<file path="src/rtl/hash_query_ctrl.sv">
// hash_query_ctrl: hashes requests and runs linear-probe insert/lookup against
// hash_table. Ports: req_* in, rsp_* out, tbl_* to/from hash_table. Opt: HASH_CTRL_STATS_EN.
package hash_pkg;
  typedef enum logic {
    INSERT_QUERY  = 1'b0,
    LOOK_UP_QUERY = 1'b1
  } hash_query_t;
endpackage

module hash_query_ctrl
  import hash_pkg::*;
#(
  parameter int KEY_W      = 12,
  parameter int VAL_W      = 32,
  parameter int MAX_PROBES = 8,
  parameter int PW         = $clog2(MAX_PROBES + 1)
) (
  input  logic              clk,
  input  logic              rst_n,
  input  logic              req_valid_i,
  output logic              req_ready_o,
  input  hash_query_t       req_query_i,
  input  logic [VAL_W-1:0]  req_val_i,
  output logic              rsp_valid_o,
  input  logic              rsp_ready_i,
  output logic              rsp_hit_o,
  output logic              rsp_err_o,
  output logic [KEY_W-1:0]  rsp_key_o,
  output logic [PW-1:0]     rsp_probes_o,
`ifdef HASH_CTRL_STATS_EN
  output logic [15:0]       stat_ins_ok_o,
  output logic [15:0]       stat_ins_fail_o,
  output logic [15:0]       stat_lkp_hit_o,
  output logic [15:0]       stat_lkp_miss_o,
`endif
  output logic              tbl_wr_en_o,
  output hash_query_t       tbl_query_o,
  output logic [KEY_W-1:0]  tbl_wr_key_o,
  output logic [KEY_W-1:0]  tbl_rd_key_o,
  output logic [VAL_W-1:0]  tbl_val_o,
  input  logic              tbl_resp_i
);

  localparam int NSL = (VAL_W + KEY_W - 1) / KEY_W;

  localparam logic [2:0] S_IDLE  = 3'd0;
  localparam logic [2:0] S_QUERY = 3'd1;
  localparam logic [2:0] S_WAIT  = 3'd2;
  localparam logic [2:0] S_WRITE = 3'd3;
  localparam logic [2:0] S_DONE  = 3'd4;

  // XOR-fold of KEY_W slices, top slice zero-padded
  function automatic logic [KEY_W-1:0] f_hash(
    input logic [VAL_W-1:0] v
  );
    logic [NSL*KEY_W-1:0] pad;
    logic [KEY_W-1:0]     h;
    pad = '0;
    pad[VAL_W-1:0] = v;
    h = '0;
    for (int s = 0; s < NSL; s++)
      h = h ^ pad[s*KEY_W +: KEY_W];
    return h;
  endfunction

  logic [2:0]       r_state;
  hash_query_t      r_query;
  logic [VAL_W-1:0] r_val;
  logic [KEY_W-1:0] r_key;
  logic [PW-1:0]    r_probes;
  logic             r_hit;
  logic             r_err;

  logic w_idle, w_query, w_wait, w_write, w_done;
  logic w_last;

  assign w_idle  = (r_state == S_IDLE);
  assign w_query = (r_state == S_QUERY);
  assign w_wait  = (r_state == S_WAIT);
  assign w_write = (r_state == S_WRITE);
  assign w_done  = (r_state == S_DONE);
  assign w_last  = (r_probes >= PW'(MAX_PROBES));

  always_ff @(posedge clk or negedge rst_n) begin
    if (!rst_n) begin
      r_state  <= S_IDLE;
      r_query  <= INSERT_QUERY;
      r_val    <= '0;
      r_key    <= '0;
      r_probes <= '0;
      r_hit    <= 1'b0;
      r_err    <= 1'b0;
    end else begin
      unique case (1'b1)
        w_idle: begin
          if (req_valid_i) begin
            r_query  <= req_query_i;
            r_val    <= req_val_i;
            r_key    <= f_hash(req_val_i);
            r_probes <= '0;
            r_hit    <= 1'b0;
            r_err    <= (req_val_i == '0);
            r_state  <= (req_val_i == '0) ? S_DONE : S_QUERY;
          end
        end
        w_query: begin
          r_probes <= r_probes + PW'(1);
          r_state  <= S_WAIT;
        end
        w_wait: begin
          if (tbl_resp_i) begin
            if (r_query == INSERT_QUERY) begin
              r_state <= S_WRITE;
            end else begin
              r_hit   <= 1'b1;
              r_state <= S_DONE;
            end
          end else if (!w_last) begin
            r_key   <= r_key + KEY_W'(1);
            r_state <= S_QUERY;
          end else begin
            r_hit   <= 1'b0;
            r_state <= S_DONE;
          end
        end
        w_write: begin
          r_hit   <= 1'b1;
          r_state <= S_DONE;
        end
        w_done: begin
          if (rsp_ready_i)
            r_state <= S_IDLE;
        end
        default: r_state <= S_IDLE;
      endcase
    end
  end

  // rst_n gate keeps ready low while reset is held
  assign req_ready_o  = w_idle & rst_n;
  assign rsp_valid_o  = w_done;
  assign rsp_hit_o    = w_done & r_hit;
  assign rsp_err_o    = w_done & r_err;
  assign rsp_key_o    = (w_done & r_hit) ? r_key : '0;
  assign rsp_probes_o = w_done ? r_probes : '0;

  assign tbl_wr_en_o  = w_write;
  assign tbl_query_o  = w_idle ? INSERT_QUERY : r_query;
  assign tbl_val_o    = w_idle ? '0 : r_val;
  assign tbl_rd_key_o = w_query ? r_key : '0;
  assign tbl_wr_key_o = w_write ? r_key : '0;

`ifdef HASH_CTRL_STATS_EN
  logic [15:0] r_ins_ok, r_ins_fail;
  logic [15:0] r_lkp_hit, r_lkp_miss;
  logic        w_hs;

  assign w_hs = w_done & rsp_ready_i & ~r_err;

  always_ff @(posedge clk or negedge rst_n) begin
    if (!rst_n) begin
      r_ins_ok   <= '0;
      r_ins_fail <= '0;
      r_lkp_hit  <= '0;
      r_lkp_miss <= '0;
    end else if (w_hs) begin
      if (r_query == INSERT_QUERY) begin
        if (r_hit && r_ins_ok != 16'hFFFF)
          r_ins_ok <= r_ins_ok + 16'd1;
        if (!r_hit && r_ins_fail != 16'hFFFF)
          r_ins_fail <= r_ins_fail + 16'd1;
      end else begin
        if (r_hit && r_lkp_hit != 16'hFFFF)
          r_lkp_hit <= r_lkp_hit + 16'd1;
        if (!r_hit && r_lkp_miss != 16'hFFFF)
          r_lkp_miss <= r_lkp_miss + 16'd1;
      end
    end
  end

  assign stat_ins_ok_o   = r_ins_ok;
  assign stat_ins_fail_o = r_ins_fail;
  assign stat_lkp_hit_o  = r_lkp_hit;
  assign stat_lkp_miss_o = r_lkp_miss;
`endif

endmodule

</file>
<file path="config.mk">
export PLATFORM = asap7
export DESIGN_NAME = hash_query_ctrl
export DESIGN_NICKNAME = d
export VERILOG_FILES = /design/src/rtl/hash_query_ctrl.sv
export SDC_FILE = /design/constraint.sdc
export NUM_CORES = 1
export LEC_CHECK = 0
export ABC_AREA = 1
export BUFFER_PORTS_ARGS = -buffer_cell BUFx4_ASAP7_75t_R
export CELL_PAD_IN_SITES_DETAIL_PLACEMENT = 1
export CELL_PAD_IN_SITES_GLOBAL_PLACEMENT = 1
export CORE_UTILIZATION = 42
export CORNER = BC
export DETAILED_ROUTE_END_ITERATION = 12
export PLACE_DENSITY = 0.88
export SETUP_SLACK_MARGIN = 50.0
export SLEW_MARGIN = 30
export SYNTH_ARGS = -nofsm -noshare
export SYNTH_HDL_FRONTEND = slang
export SYNTH_SLANG_ARGS = --single-unit
</file>
<file path="constraint.sdc">
# times in ps, capacitances in fF
create_clock -name clk -period 270 [get_ports clk]
set_input_delay 13.5 -clock clk [delete_from_list [all_inputs] [get_ports clk]]
set_output_delay 13.5 -clock clk [all_outputs]
set_load 2 [all_outputs]
</file>
# Yosys cells after proc, flatten, opt, wreduce, memory -nomap -nowiden
# Index checks and enable logic that the tools add are counted.
# word_totals
ff_bits,54
input_bits,38
# op_classes
n_addsub,2
order_cmp,1
n_eq_ne,10
n_mux,24
bitwise,5
n_reduce_logical,10
# op_table
op,count
$mux W12,6
$logic_not A32 Y1,1
$mux W32,1
$pmux W12 S2,1
$mux W3,6
$pmux W3 S5,1
$add A12 B1 Y12 const B,1
$xor A12 B12 Y12,1
$xor A12 B8 Y12,1
$mux W4,2
$ne A2 B2 Y1 const B,4
$pmux W4 S2,1
$reduce_and A4 Y1,2
$eq A3 B2 Y1 const B,2
$reduce_and A2 Y1,3
$mux W1,5
$add A4 B1 Y4 const B,1
$ge A4 B4 Y1 const B,1
$reduce_bool A2 Y1,2
$and A1 B1 Y1,3
$eq A3 B1 Y1 const B,1
$eq A3 B3 Y1 const B,1
$logic_not A3 Y1,1
$ne A3 B2 Y1 const B,1
other kinds (3),3

# Longest topological paths before layout
# Gate-level depths: netlist of the first run.
# depth
depth_word,4
depth_mapped,8
mapped_depth_nobuf,7

# Least setup slack after synthesis of the first run
# No wires, ideal clock.
# synth_timing
path_type,flip-flop to flip-flop
start,reg r_state[1]
end,reg r_key[7]
arrival_time_ps,167.4
setup_slack_ps,87.5
stages_incl_launch_ff,9
n_path_buf,2
synth_period_minus_slack_ps,182.5
path_cell_list,DFFASRHQNx1 INVx2 AND3x2 INVx3 OAI21x1 BUFx6f BUFx12f NOR2x1 AOI21x1
# synth_via
elab_chain_len,3
elab_cells_between_ends,8
# synth_rtl
item,line_no,rtl
start: declaration,66,logic [2:0] r_state;
start signal: assignment,103,r_state <= (req_val_i == '0) ? S_DONE : S_QUERY;
$eq A3 B2 Y1 / $logic_not A3 Y1 (equally long branches),"79, 77",
$ne A2 B2 Y1 (no line) / $reduce_bool A2 Y1 (equally long branches),--,
$reduce_and A4 Y1 (no line),--,
end signal: assignment,99,r_key <= f_hash(req_val_i);
end signal: assignment,119,r_key <= r_key + KEY_W'(1);
end: declaration,69,logic [KEY_W-1:0] r_key;
# Parallel ways exist; a longest one is shown, timed or not.
# A chain may end at the register's enable or synchronous reset.

# Worst setup path in the final report of the first run
# layout_timing
start,reg r_state[2]
end,reg r_val[19]
# layout_via
elab_chain_len,2
# layout_rtl
item,line_no,rtl
$logic_not A3 Y1,77,assign w_idle = (r_state == S_IDLE);
$reduce_and A2 Y1 (no line),--,
end signal: assignment,98,r_val <= req_val_i;
end: declaration,68,logic [VAL_W-1:0] r_val;
# No other way between the ends.

==> flow_summary.ini, run 1 <==
[floorplan]
die-area_um2 = 177
fp.dieW_um = 13.3
core_area_um2 = 124
placement_rows = 41
die_h_um = 13.3
num_io_pins = 116
initial_core_util = 0.432

[placed_design]
hpwl_mm = 1.05
place.gp.congestion = 0.526
pre_cts_slack_ps = 29.8
port-buffer-count = 115
dp.cells = 653

[pwr]
total_power_w = 0.00230
ir_worst_vdd_v = 0.0123
p_per_area_nw_per_um2 = 30000
leakagePower_nw = 43.1

[global_route]
grt_pass1_vias = 4497
grt_start_max_net_pins = 52
grtUsagem4 = 0.0360
overflow = 0
m2_usage = 0.242
grt_pass1_wl_mm = 2.46
top_usage_layer = M2
grtUsagem3 = 0.232
track_usage = 0.109

[sta]
fmaxAchievable_ghz = 4.31
fin_ws_ps = 38.0
finalMaxSlewViolations = 0
finalSetupTns_ps = 0
worstMarginPinSlew_ps = 147
final.period_utilization = 0.859
hold_viol_final = 0
timing.slew.headroom = 0.539
setup_viol = 0
fin_skew_ps = 3.99
fin_crit_ps = 232
rsz0062_at_grt = true

[cts]
cts_num_sinks = 54
htree_levels = 2
clkTransAtPathRegs_ps = 24
clock_path_buffers = 2
cts.root.buffer_cell = BUFx4
clk_latency_ps = 47
cts_buffers = 5
cts_tree = done

[final_layout]
nFillCells = 965
drive_above_1_share = 0.432
area_growth_syn_to_layout_pct = 42.9
n_antenna_cell = 0
layout.nets = 695
final_cells = 740

[synth]
ys_types = 25
ys_seq_area_frac = 0.381
syn_area_per_cell_um2 = 0.128
yosysWarnings = 1
synth_area_um2 = 53.7
synth_seq_cells = 54
syn_inst = 419

[worst_hold_path]
whs_path_depth = 5
hold_path.class = primary input to register

[detailed_routing]
route.vias.total = 4760
post-route-drc-count = 0
dr.pass1.iters = 4
wl_per_cell_um = 2.24
drt_iter0_drc = 73
via_per_inst = 6.43
ant_nets = 0
wirelength_mm = 1.66

[worst_setup_path]
critPathMaxFanout = 40
end_kind = register
reg2reg_depth = 8
criticalPathCategory = register to register
worstPathRequired_ps = 305
arrival_ps = 267
start_kind = register

[run_status]
outcome = finished clean

[run]
drv_cap = 0
-- cells in the mapped netlist --
cell type,n,area share
BUFx12f,1,0.0049
AO21x1,49,0.080
XOR2x2,8,0.024
AND3x1,29,0.047
TIEHIx1,1,0.00081
XNOR2x2,10,0.030
INVx3,1,0.0014
DFFASRHQNx1,54,0.38
BUFx6f,3,0.0081
NAND2x2,1,0.0027
AND3x2,1,0.0019
AOI22x1,1,0.0027
OA21x2,10,0.019
OAI21x1,10,0.022
BUFx2,12,0.016
BUFx3,5,0.0081
NAND3x1,1,0.0030
OR2x2,1,0.0016
INVx2,2,0.0022
AOI21x1,14,0.030
NAND2x1,31,0.051
AO32x1,1,0.0022
AND2x2,32,0.052
INVx1,27,0.022
NOR2x1,114,0.19
-- flip-flops by register name, indices dropped and copies added (netlist names) --
signal / count
r_err: 1
r_hit: 1
r_key: 12
r_probes: 4
r_query: 1
r_state: 3
r_val: 32
-- power by group --
group | leakage (nW) | switching [W] | internal (W)
logic | 36.1 | 0.000736 | 0.000714
clock network | 0.826 | 0.000106 | 0.0000889
registers | 6.21 | 0.000154 | 0.000501
-- repair_timing --
| action | 4_1_cts | 5_1_grt |
|---|---|---|
| gates resized for setup | 11 | 21 |
| pin swaps | 1 | 1 |
| setup buffers | 4 | 1 |
| gates cloned | 1 | 1 |
| hold endpoints to repair | 91 | 4 |
| hold buffers | 68 | 4 |
| setup endpoints to repair | 64 | 58 |
-- worst max-delay path: stages, from the launching register on --
cell	delay [ps]
DFFASRHQNx1	49
BUFx3	20
AND3x4	27
BUFx6f	16
NAND2x2	12
INVx2	13
BUFx6f	21
NOR2x1	20
AO21x1	18
-- cells by family after synthesis --
kind of cell | share of synthesized area
AND/OR/NAND/NOR | 0.345
AO/OA/AOI/OAI | 0.156
flip-flops | 0.381
buffers and inverters | 0.0630
XOR/XNOR | 0.0538
other | 0.000815
-- through the flow --
| stage | util | hold WS, ps | cell area (µm²) |
|---|---|---|---|
| 2_1_floorplan | - | -3.40 | 56.0 |
| 3_3_place_gp | 0.552 | 31.9 | 68.6 |
| 3_5_place_dp | 0.552 | 35.1 | 68.6 |
| 4_1_cts | 0.605 | 0.00325 | 75.3 |
| 5_1_grt | 0.617 | 1.20 | 76.7 |
| 6_report | 0.617 | 1.36 | 76.7 |
-- cell usage in the layout, fill, tap and decap left out, drive strengths merged --
cell and n:
AND2 32, AND3 30, AO21 49, AO32 1
AOI21 14, AOI22 1, BUF 206, DFFASRHQN 54
INV 31, NAND2 32, NAND3 1, NOR2 114
OA21 10, OAI21 10, OR2 1, TIEHI 54
XNOR2 10, XOR2 8
-- cell type report --
type	instances	area (µm²)	area share
clock buffer	7	0.919	0.0120
inverter	30	1.37	0.0179
multi-input combinational	313	30.3	0.396
tie	54	2.36	0.0308
tap	82	2.39	0.0312
sequential	54	20.5	0.267
timing repair buffer	199	18.7	0.244
clock inverter	1	0.0875	0.00114
-- worst paths after layout --
path	start	endpoint	slack, ps
worst max register to register	r_state[2]$_DFFE_PN0P_	r_val[19]$_DFFE_PN0P_	38
worst max-delay path	r_state[2]$_DFFE_PN0P_	r_val[19]$_DFFE_PN0P_	38
min in group asynchronous	rst_n	r_key[3]$_DFFE_PN0P_	3
worst min register to register	r_hit$_DFFE_PN0P_	r_hit$_DFFE_PN0P_	40
worst min-delay path	rsp_ready_i	r_state[2]$_DFFE_PN0P_	1
max in group asynchronous	rst_n	r_key[7]$_DFFE_PN0P_	222
-- metal layers --
metal  vias up  wire length, µm
M1        1745                -
M2        2612              572
M3         354              869
M4          49              175
M5           0               40
M6           0                0
M7           -                0
(Power assumes the default switching activity.)
==> inputs of run 2 (changes only) <==
--- a/config.mk
+++ b/config.mk
@@ -7,12 +7,10 @@
 export LEC_CHECK = 0
 export ABC_AREA = 1
 export BUFFER_PORTS_ARGS = -buffer_cell BUFx4_ASAP7_75t_R
-export CELL_PAD_IN_SITES_DETAIL_PLACEMENT = 1
-export CELL_PAD_IN_SITES_GLOBAL_PLACEMENT = 1
 export CORE_UTILIZATION = 42
 export CORNER = BC
 export DETAILED_ROUTE_END_ITERATION = 12
-export PLACE_DENSITY = 0.88
+export PLACE_DENSITY = 0.72
 export SETUP_SLACK_MARGIN = 50.0
 export SLEW_MARGIN = 30
 export SYNTH_ARGS = -nofsm -noshare
==> run 2 against run 1 <==
  * Non-clock buffer count down 1
  * Critical endpoint is now tbl_val_o[29]
  * Clock-buffer cell count down 1
  * Power down 5.7%
  * Largest power group unchanged
  * Critical path depth down 4
  * Clock power fell by 12%
  * Highest routed layer unchanged
  * Worst setup slack improved by 2.9 ps
  * Critical path type is now register to primary output
==> flow_summary.ini, run 2 (synthesis results as in run 1) <==
[pwr]
ir_worst_vdd_v = 0.0152
combPwrFrac = 0.626
power.share.switching = 0.426
p_switching_w = 0.000924
leakagePower_nw = 42.1
pwr-share-seq = 0.295
p_clk_frac = 0.079
total_power_w = 0.00217
p_int_w = 0.00124
p_per_area_nw_per_um2 = 28600

[run_status]
outcome = finished clean

[floorplan]
die-area_um2 = 177
placement_rows = 41
fp.dieW_um = 13.3
core_area_um2 = 124
initial_core_util = 0.432
die_h_um = 13.3
num_io_pins = 116

[worst_setup_path]
critPathBufInv = 2
reg2reg_depth = 6
critPathTopFamily = flip-flops
worstPathRequired_ps = 257
cp_cell_sequence = AND3x2, BUFx12f, NOR2x1, BUFx4
slowest_stage = DFFASRHQNx1
cp.depth = 4
start_kind = register
critPathMaxFanout = 36
slowest_delay_ps = 54
criticalPathCategory = register to primary output
end_kind = primary output
arrival_ps = 216

[final_layout]
top_register = r_val
layout.nets = 694
top_regs = r_val x32, r_key x12, r_probes x4
area_growth_syn_to_layout_pct = 41.3
layout.cells.most_common_list = BUFx4, NOR2x1, BUFx2
largest_reg_flops = 32
drive_above_1_share = 0.420
n_antenna_cell = 0
final_area_um2 = 75.8
utilization = 0.610
layout_commonest_cell = BUFx4

[detailed_routing]
ant_nets = 0
post-route-drc-count = 0
via_per_inst = 5.96
dr.pass1.iters = 3
drt_iter0_drc = 56
wl_per_cell_um = 1.75
route.vias.total = 4401
wirelength_mm = 1.29

[sta]
fin_crit_ps = 229
timing.slew.headroom = 0.671
setup_viol = 0
rsz0062_at_grt = true
hold_viol_final = 0
fin_skew_ps = 4.91
finalMaxSlewViolations = 0
worstMarginPinSlew_ps = 105
final.period_utilization = 0.849
finalSetupTns_ps = 0
worst_hold_slack_ps = 1.03
fmaxAchievable_ghz = 4.36

[global_route]
grt_pass1_wl_mm = 2.08
grt_start_max_net_pins = 48
overflow = 0
grt_pass1_vias = 4242
track_usage = 0.0891

[cts]
htree_levels = 2
clk_latency_ps = 47
cts_tree = done
cts_num_sinks = 54
cts_buffers = 5
clock_path_buffers = 2
clkTransAtPathRegs_ps = 25
cts.root.buffer_cell = BUFx4

[placed_design]
hpwl_um = 962
port-buffer-count = 115
place.gp.congestion = 0.548
post_dp_cell_area_um2 = 68.7

[worst_hold_path]
whs_path_depth = 5
hold_path.class = primary input to register

[run]
drv_cap = 0
run 2: cell count changes in the layout (fill, tap and decap cells not counted):
| cell | change |
|---|---|
| INVx3 | +1 |
| INVx4 | -1 |
| NOR2x1 | +7 |
| NOR2x2 | -7 |
| BUFx12f | -1 |
| BUFx4 | +6 |
| BUFx12 | -1 |
| CKINVDCx5p33 | +1 |
| BUFx4f | -5 |
| BUFx6f | -3 |
| BUFx3 | +2 |
run 2: final timing paths:
path | from | slack, ps | endpoint
max | r_state[2]$_DFFE_PN0P_ | 41 | tbl_val_o[29]
min | rsp_ready_i | 1 | r_state[2]$_DFFE_PN0P_
max reg2reg | r_state[2]$_DFFE_PN0P_ | 62 | r_val[28]$_DFFE_PN0P_
min reg2reg | r_hit$_DFFE_PN0P_ | 40 | r_hit$_DFFE_PN0P_
max in group asynchronous | rst_n | 215 | r_key[9]$_DFFE_PN0P_
min in group asynchronous | rst_n | 4 | r_key[4]$_DFFE_PN0P_
run 2: cell type report:
class | instances | area (µm²)
Fill cell | 646 | 48.5
Tap cell | 82 | 2.39
Sequential cell | 54 | 20.5
Tie cell | 54 | 2.36
Clock inverter | 2 | 0.394
Timing Repair Buffer | 198 | 18.2
Inverter | 30 | 1.37
Clock buffer | 6 | 0.685
Multi-Input combinational cell | 313 | 29.9
run 2: worst register-to-register path, delay by kind of cell (launching register included):
family                 cells  stage delay (ps)
AO/OA/AOI/OAI              1               13
buffers and inverters      2               66
flip-flops                 1               55
AND/OR/NAND/NOR            3               61
run 2: stage by stage:
step | worst slack, ps | cells
after global placement | 34.9 | 653
after detailed placement | 31.2 | 653
after CTS | 39.4 | 739
after floorplan | 87.5 | 472
after global routing | 41.4 | 739
final | 40.9 | 739
run 2: repair_timing:
| action | 4_1_cts | 5_1_grt |
|---|---|---|
| setup buffers | 6 | 0 |
| setup endpoints to repair | 64 | 59 |
| gates resized for setup | 8 | 4 |
| hold buffers | 72 | 0 |
| hold endpoints to repair | 93 | 0 |
| pin swaps | 1 | 0 |
run 2: power by group through the flow:
stage          registers [W]  logic, W  clock network (W)
2_1_floorplan       0.000632  0.000973                  0
3_3_place_gp        0.000651   0.00129                  0
3_5_place_dp        0.000652   0.00130                  0
4_1_cts             0.000640   0.00135           0.000174
5_1_grt             0.000649   0.00142           0.000183
6_report            0.000640   0.00136           0.000172
run 2: metal layers:
metal	up-vias	wire length (µm)	part of all wire	global-route usage
M3	278	616	0.48	0.179
M6	0	0	0	0
M4	39	134	0.10	0.0307
M5	0	34	0.026	0.0190
M2	2341	505	0.39	0.209
M7	-	0	0	0
M1	1743	-	-	-
==> inputs of run 3 (changes only) <==
--- a/config.mk
+++ b/config.mk
@@ -10,7 +10,7 @@
 export CORE_UTILIZATION = 42
 export CORNER = BC
 export DETAILED_ROUTE_END_ITERATION = 12
-export PLACE_DENSITY = 0.72
+export PLACE_DENSITY = 0.75
 export SETUP_SLACK_MARGIN = 50.0
 export SLEW_MARGIN = 30
 export SYNTH_ARGS = -nofsm -noshare
==> constraint.sdc (replaced) <==
# times in ps, capacitances in fF
create_clock -name clk -period 200 [get_ports clk]
set_input_delay 10 -clock clk [delete_from_list [all_inputs] [get_ports clk]]
set_output_delay 10 -clock clk [all_outputs]
set_load 2 [all_outputs]
==> run 3 against run 2 <==
  * The run now ends with negative setup slack unresolved
  * Worst setup slack got worse by 44 ps
  * Worst hold slack improved by 3.7 ps
  * Sequential share of layout area fell by 4.4 points
  * Die area did not move
  * Clock power rose by 53%
  * Flip-flop and latch count did not move
  * Core utilization rose by 12 points
  * Final cell count rose by 6.6%
  * Critical path depth rose by 5
  * Highest routed layer unchanged
==> flow_summary.ini, run 3 (synthesis results as in run 1) <==
[final_layout]
area_growth_syn_to_layout_pct = 68.7
layout.cells.most_common_list = BUFx2, BUFx4, NOR2x1
n_antenna_cell = 0
final_area_um2 = 90.5
top_register = r_val
layout.nets = 744
layout_commonest_cell = BUFx2
nFillCells = 518
drive_above_1_share = 0.538
top_regs = r_val x32, r_key x12, r_probes x4
largest_reg_flops = 32
final_cells = 788

[worst_setup_path]
r2r-end = r_val[20]$_DFFE_PN0P_
criticalPathCategory = register to register
arrival_ps = 235
cp_cell_sequence = AND3x4, BUFx3, BUFx6f, NAND2x2, BUFx6f, INVx8, BUFx12f, NOR2x2, AO21x1
slowest_stage = DFFASRHQNx1
worstPathRequired_ps = 232
start_kind = register
end_kind = register
regToRegSetupSlack_ps = -3
r2r_start = r_state[1]$_DFFE_PN0P_
reg2reg_depth = 9
cp_common_cell = BUFx6f
slowest_delay_ps = 51
critPathMaxFanout = 8

[detailed_routing]
dr.pass1.iters = 4
via_per_inst = 6.33
route.vias.total = 4987
post-route-drc-count = 0
wl_per_cell_um = 2.07
ant_nets = 0
wirelength_mm = 1.63
drt_iter0_drc = 45

[cts]
htree_levels = 2
clkTransAtPathRegs_ps = 22
cts_num_sinks = 54
clk_latency_ps = 44
cts.root.buffer_cell = BUFx4
clock_path_buffers = 2
cts_buffers = 5
cts_tree = done

[floorplan]
fp.dieW_um = 13.3
die-area_um2 = 177
core_area_um2 = 124
die_h_um = 13.3
placement_rows = 41
initial_core_util = 0.432
num_io_pins = 116

[placed_design]
place.gp.congestion = 0.547
post_dp_cell_area_um2 = 70.1
dp.cells = 663
port-buffer-count = 115
hpwl_um = 989

[sta]
finalSetupTns_ps = -21.2
fin_skew_ps = 3.26
fmaxAchievable_ghz = 4.93
hold_viol_final = 0
timing.slew.headroom = 0.685
worstMarginPinSlew_ps = 101
rsz0062_at_grt = true
final.period_utilization = 1.01
setup_viol = 21
fin_ws_ps = -2.74
fin_crit_ps = 203
finalMaxSlewViolations = 0

[global_route]
grt_pass1_vias = 4716
track_usage = 0.111
grt_start_max_net_pins = 29
overflow = 0
grt_pass1_wl_mm = 2.52

[pwr]
total_power_w = 0.00392
combPwrFrac = 0.698
p_per_area_nw_per_um2 = 43300
power.share.switching = 0.413
p_clk_frac = 0.067
pwr-share-seq = 0.235
p_switching_w = 0.00162
leakagePower_nw = 59.2
ir_worst_vdd_v = 0.0247
p_int_w = 0.00230

[run]
drv_cap = 0

[worst_hold_path]
hold_path.class = primary input to register
whs_path_depth = 4
min_from = req_query_i
hold_end = r_query$_DFFE_PN0P_

[run_status]
outcome = finished, violations left
violations = negative setup slack
## run 3: changes by cell type in the layout (fill, tap and decap cells not counted), sizes merged
cell,before,now
AND3,30,31
BUF,204,253
CKINVDC,1,0
## run 3: power groups by stage
stage / combinational [W] / sequential, W / clock (W)
floorplan: 0.00133 / 0.000855 / 0
global placement: 0.00182 / 0.000868 / 0
detailed placement: 0.00183 / 0.000871 / 0
CTS: 0.00256 / 0.000893 / 0.000259
global route: 0.00282 / 0.000934 / 0.000273
finish: 0.00274 / 0.000922 / 0.000263
## run 3: final cells by class
| class | count | area [µm²] | area share |
|---|---|---|---|
| flip-flops and latches | 54 | 20.5 | 0.226 |
| repair buffers | 246 | 27.7 | 0.306 |
| multi-input cells | 314 | 34.9 | 0.386 |
| repair inverters | 1 | 0.117 | 0.00129 |
| well taps | 82 | 2.39 | 0.0264 |
| tie cells | 54 | 2.36 | 0.0261 |
| inverters | 30 | 1.56 | 0.0172 |
| clock buffers | 7 | 0.977 | 0.0108 |
## run 3: critical path: cells and delay by family (launching register included)
kind                   cells  cell delay [ps]
buffers and inverters      5               69
flip-flops                 1               51
AND/OR/NAND/NOR            3               46
AO/OA/AOI/OAI              1               13
## run 3: what timing repair did
action	CTS	global route
hold endpoints to repair	67	7
gates cloned	14	1
hold buffers	71	1
pin swaps	7	8
setup buffers	25	6
endpoints found under the setup margin	131	132
gates resized for setup	211	41
## run 3: worst max path at each step
stage	depth (start not counted)	slack (ps)	startpoint	end
2_1_floorplan	8	20	r_state[2]$_DFFE_PN0P_	r_key[7]$_DFFE_PN0P_
3_3_place_gp	7	25	r_state[1]$_DFFE_PN0P_	r_key[11]$_DFFE_PN0P_
3_5_place_dp	5	21	r_state[2]$_DFFE_PN0P_	rsp_key_o[6]
4_1_cts	5	1	r_state[1]$_DFFE_PN0P_	rsp_key_o[6]
5_1_grt	9	-8	r_state[1]$_DFFE_PN0P_	r_key[1]$_DFFE_PN0P_
6_report	9	-3	r_state[1]$_DFFE_PN0P_	r_val[20]$_DFFE_PN0P_
## run 3: per-layer routing
metal	vias up	track usage	wire length (µm)
M2	2734	0.240	560
M5	0	0.0237	42
M6	0	0	0
M1	1844	-	-
M4	45	0.0342	171
M3	364	0.244	858
M7	-	0	0
## run 3: through the flow
stage	utilization	hold WS [ps]	setup slack [ps]
2_1_floorplan	-	-6.90	20.3
3_3_place_gp	0.564	20.3	24.9
3_5_place_dp	0.564	20.7	20.8
4_1_cts	0.709	1.69	1.00
5_1_grt	0.728	1.37	-7.71
6_report	0.728	4.72	-2.74
